$ cat src/rtl/gray_fifo_rd_ctrl_8.sv
// Read-side controller for the 8-entry async FIFO in the 25G PCS clock crossing.
// Synchronizes the write pointer (8-state gray code), derives empty/level, drives
// the RAM read port and returns the read pointer in the same code to the write side.
module gray_fifo_rd_ctrl_8 #(
  parameter int unsigned DW          = 66,
  parameter int unsigned SYNC_STAGES = 2  // 2 or 3
) (
  input  logic          clk,
  input  logic          reset_n,
  input  logic [4:0]    wptr_gray_async,
  input  logic          rd_req,
  input  logic [DW-1:0] mem_rdata,
  output logic          mem_rd_en,
  output logic [2:0]    mem_rd_addr,
  output logic [DW-1:0] dout,
  output logic          dout_valid,
  output logic [4:0]    rptr_gray,
  output logic          empty,
  output logic [2:0]    level,
  output logic          code_err
);

  // Code table: index 0..7 -> 00000 00001 00011 00010 00110 00111 00101 00100
  function automatic logic [4:0] gray_enc(input logic [2:0] idx);
    logic [4:0] code;
    case (idx)
      3'd0:    code = 5'b00000;
      3'd1:    code = 5'b00001;
      3'd2:    code = 5'b00011;
      3'd3:    code = 5'b00010;
      3'd4:    code = 5'b00110;
      3'd5:    code = 5'b00111;
      3'd6:    code = 5'b00101;
      default: code = 5'b00100;
    endcase
    return code;
  endfunction

  // Returns {legal, index}; index is don't-care when the code is not in the table.
  function automatic logic [3:0] gray_dec(input logic [4:0] code);
    logic [3:0] res;
    case (code)
      5'b00000: res = {1'b1, 3'd0};
      5'b00001: res = {1'b1, 3'd1};
      5'b00011: res = {1'b1, 3'd2};
      5'b00010: res = {1'b1, 3'd3};
      5'b00110: res = {1'b1, 3'd4};
      5'b00111: res = {1'b1, 3'd5};
      5'b00101: res = {1'b1, 3'd6};
      5'b00100: res = {1'b1, 3'd7};
      default:  res = {1'b0, 3'd0};
    endcase
    return res;
  endfunction

  logic [4:0] sync_q [SYNC_STAGES];
  logic [2:0] wbin_q;   // last legal decoded write index
  logic [2:0] rbin_q;
  logic [2:0] wbin;
  logic       w_legal;
  logic [2:0] w_idx;
  logic [2:0] rbin_inc;

  // Plain flop chain on the async pointer, no logic between stages.
  always_ff @(posedge clk) begin
    if (!reset_n) begin
      for (int unsigned i = 0; i < SYNC_STAGES; i++) sync_q[i] <= 5'b00000;
    end else begin
      sync_q[0] <= wptr_gray_async;
      for (int unsigned i = 1; i < SYNC_STAGES; i++) sync_q[i] <= sync_q[i-1];
    end
  end

  // Decode the synchronized pointer and derive occupancy and the pop strobe.
  always_comb begin
    {w_legal, w_idx} = gray_dec(sync_q[SYNC_STAGES-1]);
    // An illegal code must never move the write index; hold the last good one.
    wbin      = w_legal ? w_idx : wbin_q;
    level     = wbin - rbin_q;
    empty     = (level == 3'd0);
    mem_rd_en = rd_req & ~empty;
    rbin_inc  = rbin_q + 3'd1;
    dout      = mem_rdata;
  end

  // Read pointer, RAM address, data-valid and sticky error state.
  always_ff @(posedge clk) begin
    if (!reset_n) begin
      wbin_q      <= 3'd0;
      rbin_q      <= 3'd0;
      rptr_gray   <= 5'b00000;
      mem_rd_addr <= 3'd0;
      dout_valid  <= 1'b0;
      code_err    <= 1'b0;
    end else begin
      wbin_q     <= wbin;
      dout_valid <= mem_rd_en;
      if (!w_legal) code_err <= 1'b1;
      if (mem_rd_en) begin
        rbin_q      <= rbin_inc;
        rptr_gray   <= gray_enc(rbin_inc);
        mem_rd_addr <= rbin_inc;
      end
    end
  end

endmodule

$ cat config.mk
export PLATFORM = asap7
export DESIGN_NAME = gray_fifo_rd_ctrl_8
export DESIGN_NICKNAME = d
export VERILOG_FILES = /design/src/rtl/gray_fifo_rd_ctrl_8.sv
export SDC_FILE = /design/constraint.sdc
export NUM_CORES = 1
export LEC_CHECK = 0
export ABC_CLOCK_PERIOD_IN_PS = 800
export BUFFER_PORTS_ARGS = -buffer_cell BUFx2_ASAP7_75t_R
export CAP_MARGIN = 20
export CELL_PAD_IN_SITES_DETAIL_PLACEMENT = 0
export CELL_PAD_IN_SITES_GLOBAL_PLACEMENT = 1
export CORE_MARGIN = 1
export CORE_UTILIZATION = 25
export CORNER = WC
export DETAILED_ROUTE_END_ITERATION = 8
export PLACE_DENSITY_LB_ADDON = 0.1
export SLEW_MARGIN = 20
export SYNTH_ARGS = -nofsm -noshare
export SYNTH_HDL_FRONTEND = slang
export SYNTH_SLANG_ARGS = --single-unit
$ cat constraint.sdc
# times in ps, capacitances in fF
create_clock -name clk -period 800 [get_ports clk]
set_input_delay 80 -clock clk [delete_from_list [all_inputs] [get_ports clk]]
set_output_delay 80 -clock clk [all_outputs]
set_load 2 [all_outputs]
* Word level (Yosys, flattened, before mapping)
Memory sizes are Yosys's and may differ from the RTL's.
Cells that the tools add are included.
** Storage, ports and cells
- Memories :: 2
- Memory bits (writable) :: 10
- Flip-flop bits (word level) :: 13
- Bits of input ports :: 74
- Memory bits (read-only) :: 24
** Operators by class
- Muxes and demuxes :: 7
- Reductions and logical operators :: 3
- Add/subtract/negate cells :: 2
- Bitwise operators :: 4
- Equal/unequal tests :: 6
** Memory list
- (no name shown) :: depth 8, bits a word 3, rd ports 1, clocked after Yosys merged registers in 0, wr ports 0, RTL line 42 : case (code)
- sync_q :: depth 2, bits a word 5, rd ports 2, clocked after Yosys merged registers in 0, wr ports 2, RTL line 56 : logic [4:0] sync_q [SYNC_STAGES];
** Operator list (number)
- $pmux 3 s7 :: 1
- $mux 5 :: 2
- $eq 3x3->1 const B :: 3
- $eq 3x2->1 const B :: 2
- $logic_not 3->1 :: 2
- $mux 4 :: 1
- $add 3x1->3 const B :: 1
- $eq 3x1->1 const B :: 1
- $mux 3 :: 1
- $sub 3x3->3 :: 1
- $logic_not 2->1 :: 1
- $mux 1 :: 2
- $or 1x1->1 :: 2
- $and 1x1->1 :: 1
- $not 1->1 :: 1

* Logic depth before layout (Yosys ltp)
Gate-level depths: netlist (run 1).
An unclocked memory read counts as a cell.
- Word-level depth :: 8
- Gate-level depth with buffers :: 13
- Depth with buffers taken out :: 12

* Worst setup path after synthesis (run 1)
OpenSTA, ideal clock, no wires.
- Path type :: register -> output
- Start :: memory sync_q[1][2] (netlist: sync_q[0][7])
- End :: output port mem_rd_en
- Cell stages (with the launch flop) :: 12
- Arrival :: 577.1 ps
- Buffers on the path :: 0
- Path slack :: 142.9 ps
- Cells stage by stage :: DFFHQNx1 XNOR2x1 XNOR2x2 OA21x2 OR2x2 FAx1 XOR2x2 XNOR2x1 INVx4 OR4x2 NAND2x1 INVx1
** RTL lines
- start: declaration :: RTL line 56
- end: declaration :: RTL line 13 : output logic mem_rd_en,

==> results.toml, run 1 <==
[clocking]
clock_latency_ps = 70
cts_sinks = 20
cts_max_level = 1
clock_tree.root_cell = "BUFx2_ASAP7_75t_R"
tritoncts = "built"
clock_buffer_count_from_cts = 3
clock_tree.buffer_depth = 2
clock_slew_seen_by_the_registers_of_the_worst_setup_and_hold_paths_ps = 58

[worst_setup_path]
timing.setup.critical_path_class = "reg -> out"
critical_path.cell_chain = "XNOR2x1, XNOR2x2, OA21x2, OR2x2, FAx1, XOR2x2, XNOR2x1, INVx4, OR4x2, BUFx6f, INVx6, BUFx2"
largest_delay_share_family_worst_path = "XOR/XNOR gates"
critPathArrivalTime_ps = 679
critical_path_peak_fanout = 6
cp-end-kind = "primary output"
critical_path.n_buffers_inverters = 4
slowest_stage = "DFFHQNx1_ASAP7_75t_R"
end_of_the_worst_register_to_register_path = "rbin_q[2]$_SDFFE_PN0P_"
rr_worst_depth = 13
start_kind = "flop"
setup.worst_path.start = "sync_q[0][7]$_SDFF_PN0_"
reg2reg_setup_slack_ps = 145
timing.critical_path.slowest_cell_delay_ps = 106
critical_path_capture_point = "empty"
cp_num_cells = 12
worstPathRequired_ps = 720
crit_path_frequent_cell = "XNOR2x1_ASAP7_75t_R"
rr_startpoint = "sync_q[0][7]$_SDFF_PN0_"

[drt]
wl_m3_um = 124
m4_wirelength_um = 32
wirelength_m2_um = 124
drt_iter0_markers = 17
detail_route.wl_per_cell_um = 1.69
route.detailed.drc = 0
detail_route.first_pass.iterations = 2
via_count = 1098
detail_route.vias_per_cell = 5.55
wirelength_um = 334
detail-route-antenna-nets = 0

[hold_path]
timing.hold.worst.class = "in -> reg"

[global_route]
groute.usage.overall_pct = 3.38
grt_pass1_wl_um = 512
largest_net_degree_at_the_start_of_global_routing = 15
congestion_overflow_gr = 0
top_usage_layer = "M2"
number_of_global_route_vias_before_repair = 1019
m2_routing_resource_usage_after_global_routing_pct = 6.84
global_route.usage.m4_pct = 1.54
grt.m3_usage_pct = 5.27

[placed_design]
placed_cells_incl_taps = 192
globalplace.congestion = 0.504
hpwlAfterDp_um = 259
detailed_place.area_um2 = 17.3
port_buffers = 20
place_worst_setup_slack_ps = 97.1

[layout]
layout.filler_cells = 355
multi_input_comb_area_um2 = 7.22
design.final.nets = 210
n_antenna_cell = 0
drive_above_1_share_pct = 44.0
final_area_um2 = 17.9
area_growth_syn_to_layout_pct = -9.24
ff_latch_area_um2 = 5.83
stdcell_count = 198

[run_status]
result_of_the_run = "finished, final reports clean"

[yosys]
ys_top_cells_by_count = "70 x BUFx2_ASAP7_75t_R, 20 x DFFHQNx1_ASAP7_75t_R, 12 x INVx1_ASAP7_75t_R"
async_reset_ff_share_pct = 0
ys_types = 31
synth_area_leader_cell = "DFFHQNx1_ASAP7_75t_R"
synth-main-ff-cell = "DFFHQNx1_ASAP7_75t_R"
synthesis.area_um2 = 19.7
synth.yosys.warnings = 1
top_count_cell_post_synth = "BUFx2_ASAP7_75t_R"
ys_seq_elements = 20
yosys-top-cells-area = "DFFHQNx1_ASAP7_75t_R 30%, BUFx2_ASAP7_75t_R 26%, AND2x2_ASAP7_75t_R 4.4%"
synth.avg_cell_area_um2 = 0.109
synth_largest_type_area_fraction_pct = 29.6
ys_seq_area_share_pct = 29.6
syn-instance-count = 181

[sta]
layout_setup_ws_ps = 41.1
maxSlewViolCount = 0
maxClockFrequency_ghz = 1.32
worstMarginPinSlew_ps = 113
period_minus_slack_ps = 759
worst_clock_skew_ps = 6.62
finalSetupViolCount = 0
timing.final.hold_violations = 0
totalNegativeSetupSlack_ps = 0
grt_setup_unrepaired = "false"
portion_of_the_clock_cycle_consumed_by_the_worst_path_in_the_final_layout_pct = 94.9
worst_slew_slack_as_a_fraction_of_its_limit_pct = 64.6

[floorplanning]
core.rowCount = 32
start_util_pct = 25.9
die_height_um = 10.9
core_um2 = 76.0
floorplan.io_pins = 155
floorplan.die_area_um2 = 118
floorplan.die.width_um = 10.9

[power]
power_frac_comb_pct = 38.6
internal_power_uw = 40.7
total_power_uw = 61.8
static-leakage-power_nw = 201
power.clock.fraction_pct = 17.8
p_per_area_nw_per_um2 = 3450
flop_pwr_share_pct = 43.6
p_sw_uw = 20.9
switching_share_pct = 33.8
vdd_ir_drop_max_v = 0.000599

[run]
reported_max_cap_violation_count = 0
-- how the worst min path moves through the flow --
| stage | startpoint | depth (start not counted) | slack [ps] | end |
|---|---|---|---|---|
| floorplan | sync_q[0][0]$_SDFF_PN0_ | 1 | 72 | sync_q[0][5]$_SDFF_PN0_ |
| global placement | sync_q[0][3]$_SDFF_PN0_ | 1 | 72 | sync_q[0][8]$_SDFF_PN0_ |
| detailed placement | sync_q[0][4]$_SDFF_PN0_ | 1 | 72 | sync_q[0][9]$_SDFF_PN0_ |
| CTS | wptr_gray_async[2] | 2 | 26 | sync_q[0][2]$_SDFF_PN0_ |
| global route | wptr_gray_async[3] | 2 | 20 | sync_q[0][3]$_SDFF_PN0_ |
| finish | wptr_gray_async[0] | 2 | 29 | sync_q[0][0]$_SDFF_PN0_ |
-- cells in the final DEF (no fill, tap or decap), drive strengths merged, types with 2 or more instances in the layout --
cell and n:
NAND2 7, OR3 4, NOR2 6, OA211 3, OR4 5, AND4 3, INV 17, AND2 10
OA21 3, XOR2 2, AND3 9, AO21 7, TIELO 2, BUF 26, XNOR2 4, DFFHQN 20
-- flip-flops by register name (all words and copies together), names as in the netlist --
name        cells
rbin_q          3
code_err        1
sync_q         10
dout_valid      1
rptr_gray       2
wbin_q          3
-- worst register-to-register path, stage delays in order, from the launching register on --
cell and delay [ps]:
DFFHQNx1_ASAP7_75t_R 106, XNOR2x1_ASAP7_75t_R 56, XNOR2x2_ASAP7_75t_R 67, OA21x2_ASAP7_75t_R 39
OR2x2_ASAP7_75t_R 39, FAx1_ASAP7_75t_R 34, XOR2x2_ASAP7_75t_R 48, XNOR2x1_ASAP7_75t_R 38
INVx4_ASAP7_75t_R 14, OR4x2_ASAP7_75t_R 84, BUFx6f_ASAP7_75t_R 40, INVx6_ASAP7_75t_R 13
OR3x1_ASAP7_75t_R 22, AND3x1_ASAP7_75t_R 35
-- metal layers --
layer	part of all wire, %	vias up
M1	-	401
M2	37	500
M3	37	68
M4	9.6	91
M5	12	38
M6	3.9	0
M7	0	-
-- timing repair --
item	4_1_cts	5_1_grt
gates resized for setup	0	1
setup buffers	0	2
hold buffers	0	0
setup endpoints to repair	0	1
-- power by group through the flow --
stage / clock network, mW / logic, mW / registers [mW]
2_1_floorplan: 0 / 0.0256 / 0.0278
3_3_place_gp: 0 / 0.0225 / 0.0279
3_5_place_dp: 0 / 0.0223 / 0.0279
4_1_cts: 0.0114 / 0.0223 / 0.0269
5_1_grt: 0.0123 / 0.0253 / 0.0271
6_report: 0.0110 / 0.0238 / 0.0269
-- cell families (layout without fill, tap and decap cells) --
logic type	Yosys count	after routing	synth area share, %
compound gates	17	17	9.17
xor+xnor	6	6	5.03
fa+ha+maj	1	1	1.04
buf+inv	91	43	33.9
flops	20	20	29.6
other cells	1	2	0.222
simple gates	45	45	21.1
-- per-stage QoR --
| step | util, % | hold WS [ps] |
|---|---|---|
| 6_report | 23.5 | 28.8 |
| 5_1_grt | 23.5 | 20.3 |
| 4_1_cts | 23.2 | 25.7 |
| 3_5_place_dp | 22.8 | 72.4 |
| 3_3_place_gp | 22.8 | 72.2 |
| 2_1_floorplan | - | 71.7 |
-- cell type report --
class / count / share of cell area (%)
inverters: 16 / 4.73
multi-input cells: 69 / 40.3
tie cells: 2 / 0.489
clock inverters: 1 / 0.407
clock buffers: 3 / 1.22
well taps: 64 / 10.4
flip-flops and latches: 20 / 32.6
repair buffers: 23 / 9.78
Note: power is estimated with default switching activity, not from simulation.
==> run 2, diff against run 1 <==
Settings changed: BUFFER_PORTS_ARGS -buffer_cell BUFx2_ASAP7_75t_R to default, CORE_UTILIZATION 25 to 42, CTS_BUF_LIST from default to BUFx4_ASAP7_75t_R, DONT_BUFFER_PORTS from default to 1.
==> results.toml, run 2 (synthesized netlist as in run 1, its figures left out) <==
[run_status]
result_of_the_run = "finished, final reports clean"

[floorplanning]
floorplan.die.width_um = 8.85
core_um2 = 45.9
floorplan.io_pins = 155
core.rowCount = 25
start_util_pct = 42.9
die_height_um = 8.85
floorplan.die_area_um2 = 78.3

[sta]
worst_slew_slack_as_a_fraction_of_its_limit_pct = 52.3
totalNegativeSetupSlack_ps = 0
worst_clock_skew_ps = 3.69
period_minus_slack_ps = 769
finalSetupViolCount = 0
maxClockFrequency_ghz = 1.30
grt_setup_unrepaired = "false"
worstMarginPinSlew_ps = 153
timing.final.hold_violations = 0
maxSlewViolCount = 0
portion_of_the_clock_cycle_consumed_by_the_worst_path_in_the_final_layout_pct = 96.1

[clocking]
clock_slew_seen_by_the_registers_of_the_worst_setup_and_hold_paths_ps = 35
clock_tree.buffer_depth = 2
clock_latency_ps = 75
clock_buffer_count_from_cts = 3
post-cts-setup-buffers = 0
cts_max_level = 1
tritoncts = "built"
cts_sinks = 20
clock_tree.root_cell = "BUFx4_ASAP7_75t_R"

[layout]
design.final.nets = 190
drive_above_1_share_pct = 33.3
top_regs = "sync_q (10), rbin_q (3), wbin_q (3)"
mostFrequentLayoutCells = "20 x DFFHQNx1_ASAP7_75t_R, 12 x INVx1_ASAP7_75t_R, 10 x AND2x2_ASAP7_75t_R, 9 x AND3x1_ASAP7_75t_R"
max_flop_register = "sync_q"
area_growth_syn_to_layout_pct = -18.9
largest_register_ff_count = 10
final_common_cell = "DFFHQNx1_ASAP7_75t_R"
n_antenna_cell = 0

[drt]
detail-route-antenna-nets = 0
m4_wirelength_um = 40
drt_iter0_markers = 38
wl_m3_um = 121
detail_route.first_pass.iterations = 2
highest-signal-layer = "M6"
route.detailed.drc = 0
via_count = 1033
wirelength_um = 327
wirelength_m2_um = 109
detail_route.vias_per_cell = 6.30
detail_route.wl_per_cell_um = 1.99

[global_route]
groute.usage.overall_pct = 5.19
grt_pass1_wl_um = 497
largest_net_degree_at_the_start_of_global_routing = 14
number_of_global_route_vias_before_repair = 1000
congestion_overflow_gr = 0

[power]
vdd_ir_drop_max_v = 0.000712
static-leakage-power_nw = 175
total_power_uw = 58.7
p_per_area_nw_per_um2 = 3670

[placed_design]
port_buffers = 0
hpwlAfterDp_um = 251
globalplace.congestion = 0.493

[worst_setup_path]
worstPathRequired_ps = 720
timing.setup.critical_path_class = "reg -> out"
cp-end-kind = "primary output"
critical_path_peak_fanout = 7
critPathArrivalTime_ps = 689
start_kind = "flop"
reg2reg_setup_slack_ps = 150

[hold_path]
timing.hold.worst.class = "in -> reg"

[run]
reported_max_cap_violation_count = 0
[run 2: timing repair]
| action | CTS | global route |
|---|---|---|
| hold buffers | 2 | 1 |
| gates resized for setup | 0 | 0 |
| endpoints found under the hold margin | 3 | 1 |
[run 2: worst max-delay path, cell delays in order (launching register included)]
cell and delay (ps):
DFFHQNx1_ASAP7_75t_R 101, XNOR2x1_ASAP7_75t_R 56, XNOR2x2_ASAP7_75t_R 66, OA21x2_ASAP7_75t_R 38, OR2x2_ASAP7_75t_R 38, FAx1_ASAP7_75t_R 35
XOR2x2_ASAP7_75t_R 48, XNOR2x1_ASAP7_75t_R 38, INVx4_ASAP7_75t_R 18, OR4x2_ASAP7_75t_R 96, NAND2x1_ASAP7_75t_R 46, INVx1_ASAP7_75t_R 32
[run 2: area by class of cell]
type / instances / area, µm²
fillers: 231 / 29.9
multi-input cells: 69 / 7.16
flip-flops and latches: 20 / 5.83
well taps: 50 / 1.46
inverters: 16 / 0.846
clock buffers: 3 / 0.306
repair buffers: 3 / 0.219
tie cells: 2 / 0.0875
clock inverters: 1 / 0.0729
[run 2: worst paths after layout]
kind | startpoint | endpoint | depth (start not counted)
worst max-delay path | sync_q[0][7]$_SDFF_PN0_ | mem_rd_en | 11
worst min-delay path | wptr_gray_async[1] | sync_q[0][1]$_SDFF_PN0_ | 1
worst max register to register | sync_q[0][7]$_SDFF_PN0_ | rptr_gray[1]$_SDFFE_PN0P_ | 11
worst min register to register | sync_q[0][2]$_SDFF_PN0_ | sync_q[0][7]$_SDFF_PN0_ | 1
[run 2: where the power goes]
part	leakage [nW]	total, mW	internal [mW]	switching (mW)
sequential	55.3	0.0277	0.0257	0.00197
clock	6.01	0.0133	0.00573	0.00755
combinational	113	0.0177	0.00781	0.00978
total	175	0.0587	0.0392	0.0193
[run 2: layer usage]
layer | up-vias | global-route usage, %
M2 | 470 | 9.52
M5 | 32 | 3.74
M1 | 361 | -
M6 | 0 | 2.16
M3 | 71 | 8.24
M7 | - | 0
M4 | 99 | 3.19
[run 2: per-stage QoR]
stage | instance area (µm²) | utilization (%) | worst slack [ps] | std cells | hold WS, ps
floorplan | 19.8 | - | 143 | 182 | 71.7
global placement | 15.4 | 33.5 | 125 | 157 | 72.3
detailed placement | 15.4 | 33.5 | 118 | 157 | 72.6
CTS | 15.9 | 34.6 | 28.1 | 163 | 0.794
global route | 16.0 | 34.8 | 5.83 | 164 | 0.251
finish | 16.0 | 34.8 | 31.3 | 164 | 4.12
==> run 3, diff against run 2 <==
==> constraint.sdc (replaced) <==
# times in ps, capacitances in fF
create_clock -name clk -period 800 [get_ports clk]
set_input_delay 120 -clock clk [delete_from_list [all_inputs] [get_ports clk]]
set_output_delay 120 -clock clk [all_outputs]
set_load 2 [all_outputs]
==> results.toml, run 3 (synthesized netlist as in run 1, its figures left out) <==
[run_status]
result_of_the_run = "finished, final reports clean"

[worst_setup_path]
end_of_the_worst_register_to_register_path = "rbin_q[2]$_SDFFE_PN0P_"
rr_worst_depth = 12
slowest_stage = "OR4x2_ASAP7_75t_R"
worstPathRequired_ps = 680
rr_startpoint = "sync_q[0][6]$_SDFF_PN0_"
critPathArrivalTime_ps = 656
timing.critical_path.slowest_cell_delay_ps = 99
cp-end-kind = "primary output"
critical_path.cell_chain = "XNOR2x1, XNOR2x2, OA21x2, OR2x2, FAx1, XOR2x2, XNOR2x1, INVx4, OR4x2, NAND2x2, INVx1"
reg2reg_setup_slack_ps = 175
crit_path_frequent_cell = "XNOR2x1_ASAP7_75t_R"
critical_path_peak_fanout = 7
timing.setup.critical_path_class = "reg -> out"
start_kind = "flop"

[sta]
hold_ws_ps = 38.2
portion_of_the_clock_cycle_consumed_by_the_worst_path_in_the_final_layout_pct = 97.0
period_minus_slack_ps = 776
totalNegativeSetupSlack_ps = 0
worstMarginPinSlew_ps = 111
worst_clock_skew_ps = 3.73
finalSetupViolCount = 0
timing.final.hold_violations = 0
worst_slew_slack_as_a_fraction_of_its_limit_pct = 65.2
grt_setup_unrepaired = "false"
maxSlewViolCount = 0
maxClockFrequency_ghz = 1.29
layout_setup_ws_ps = 23.7

[layout]
final_common_cell = "DFFHQNx1_ASAP7_75t_R"
final_area_um2 = 16.2
n_antenna_cell = 0
max_flop_register = "sync_q"
mostFrequentLayoutCells = "20 x DFFHQNx1_ASAP7_75t_R, 12 x INVx1_ASAP7_75t_R, 10 x AND2x2_ASAP7_75t_R, 9 x AND3x1_ASAP7_75t_R"
stdcell_count = 166
area_growth_syn_to_layout_pct = -18.0
largest_register_ff_count = 10
final_core_utilization_pct = 35.2
layout.filler_cells = 242
top_regs = "sync_q (10), rbin_q (3), wbin_q (3)"
drive_above_1_share_pct = 35.3
design.final.nets = 192

[floorplanning]
floorplan.die_area_um2 = 78.3
floorplan.die.width_um = 8.85
die_height_um = 8.85
core_um2 = 45.9
floorplan.io_pins = 155
core.rowCount = 25
start_util_pct = 42.9

[drt]
detail-route-antenna-nets = 0
route.detailed.drc = 0
detail_route.vias_per_cell = 6.21
detail_route.first_pass.iterations = 2
via_count = 1031
drt_iter0_markers = 34
detail_route.wl_per_cell_um = 1.90
wirelength_um = 316

[clocking]
clock_slew_seen_by_the_registers_of_the_worst_setup_and_hold_paths_ps = 35
cts_sinks = 20
clock_latency_ps = 75
clock_buffer_count_from_cts = 3
clock_tree.root_cell = "BUFx4_ASAP7_75t_R"
tritoncts = "built"
clock_tree.buffer_depth = 2
cts_max_level = 1

[hold_path]
whs_endpoint = "dout_valid$_SDFF_PN0_"
hold_start = "rd_req"
timing.hold.worst.class = "in -> reg"
hold-path-cell-count = 1

[global_route]
grt_pass1_wl_um = 473
congestion_overflow_gr = 0
number_of_global_route_vias_before_repair = 929
groute.usage.overall_pct = 4.93
largest_net_degree_at_the_start_of_global_routing = 15

[placed_design]
placed_cells_incl_taps = 158
detailed_place.area_um2 = 15.5
port_buffers = 0
globalplace.congestion = 0.495
hpwlAfterDp_um = 249
place_worst_setup_slack_ps = 77.9

[run]
reported_max_cap_violation_count = 0

[power]
static-leakage-power_nw = 178
total_power_uw = 58.6
vdd_ir_drop_max_v = 0.000753
p_per_area_nw_per_um2 = 3630
run 3: final cells by class:
type	instances	area, µm²	area share (%)
Clock buffer	3	0.306	1.89
Clock inverter	1	0.0583	0.361
Inverter	16	0.846	5.23
Multi-Input combinational cell	69	7.22	44.6
Sequential cell	20	5.83	36.1
Tap cell	50	1.46	9.02
Tie cell	2	0.0875	0.541
Timing Repair Buffer	5	0.365	2.25
run 3: worst max path at each step:
stage	startpoint	end	depth (start not counted)
2_1_floorplan	sync_q[0][7]$_SDFF_PN0_	mem_rd_en	11
3_3_place_gp	sync_q[0][7]$_SDFF_PN0_	mem_rd_en	11
3_5_place_dp	sync_q[0][7]$_SDFF_PN0_	mem_rd_en	11
4_1_cts	sync_q[0][6]$_SDFF_PN0_	mem_rd_en	11
5_1_grt	sync_q[0][6]$_SDFF_PN0_	mem_rd_en	11
6_report	sync_q[0][6]$_SDFF_PN0_	mem_rd_en	11
run 3: per-layer routing:
| layer | part of all wire (%) | routed length, µm | track usage [%] | vias to the layer above |
|---|---|---|---|---|
| M5 | 15 | 48 | 4.07 | 32 |
| M4 | 14 | 45 | 3.57 | 99 |
| M1 | - | - | - | 364 |
| M2 | 33 | 103 | 8.84 | 457 |
| M3 | 34 | 109 | 7.18 | 79 |
| M7 | 0 | 0 | 0 | - |
| M6 | 3.2 | 10 | 2.16 | 0 |
run 3: timing repair:
| item | 4_1_cts | 5_1_grt |
|---|---|---|
| pin swaps | 0 | 1 |
| cloned | 0 | 0 |
| setup buffers | 1 | 3 |
| resized for setup | 1 | 0 |
| hold buffers | 0 | 0 |
| endpoints found under the setup margin | 1 | 1 |
run 3: report_power, final:
part	internal, mW	total [mW]	switching (mW)	leakage [nW]
clock	0.00557	0.0130	0.00738	5.66
combinational	0.00809	0.0187	0.0105	117
sequential	0.0257	0.0269	0.00119	55.3
total	0.0393	0.0586	0.0191	178
run 3: worst max-delay path, delay by kind of cell, from the launching register on:
family	cells	cell delay (ps)
XOR/XNOR	4	194
AND/OR/NAND/NOR	3	173
flip-flops	1	94
buffers and inverters	2	46
AO/OA/AOI/OAI	1	38
adder cells (fa/ha/maj)	1	35
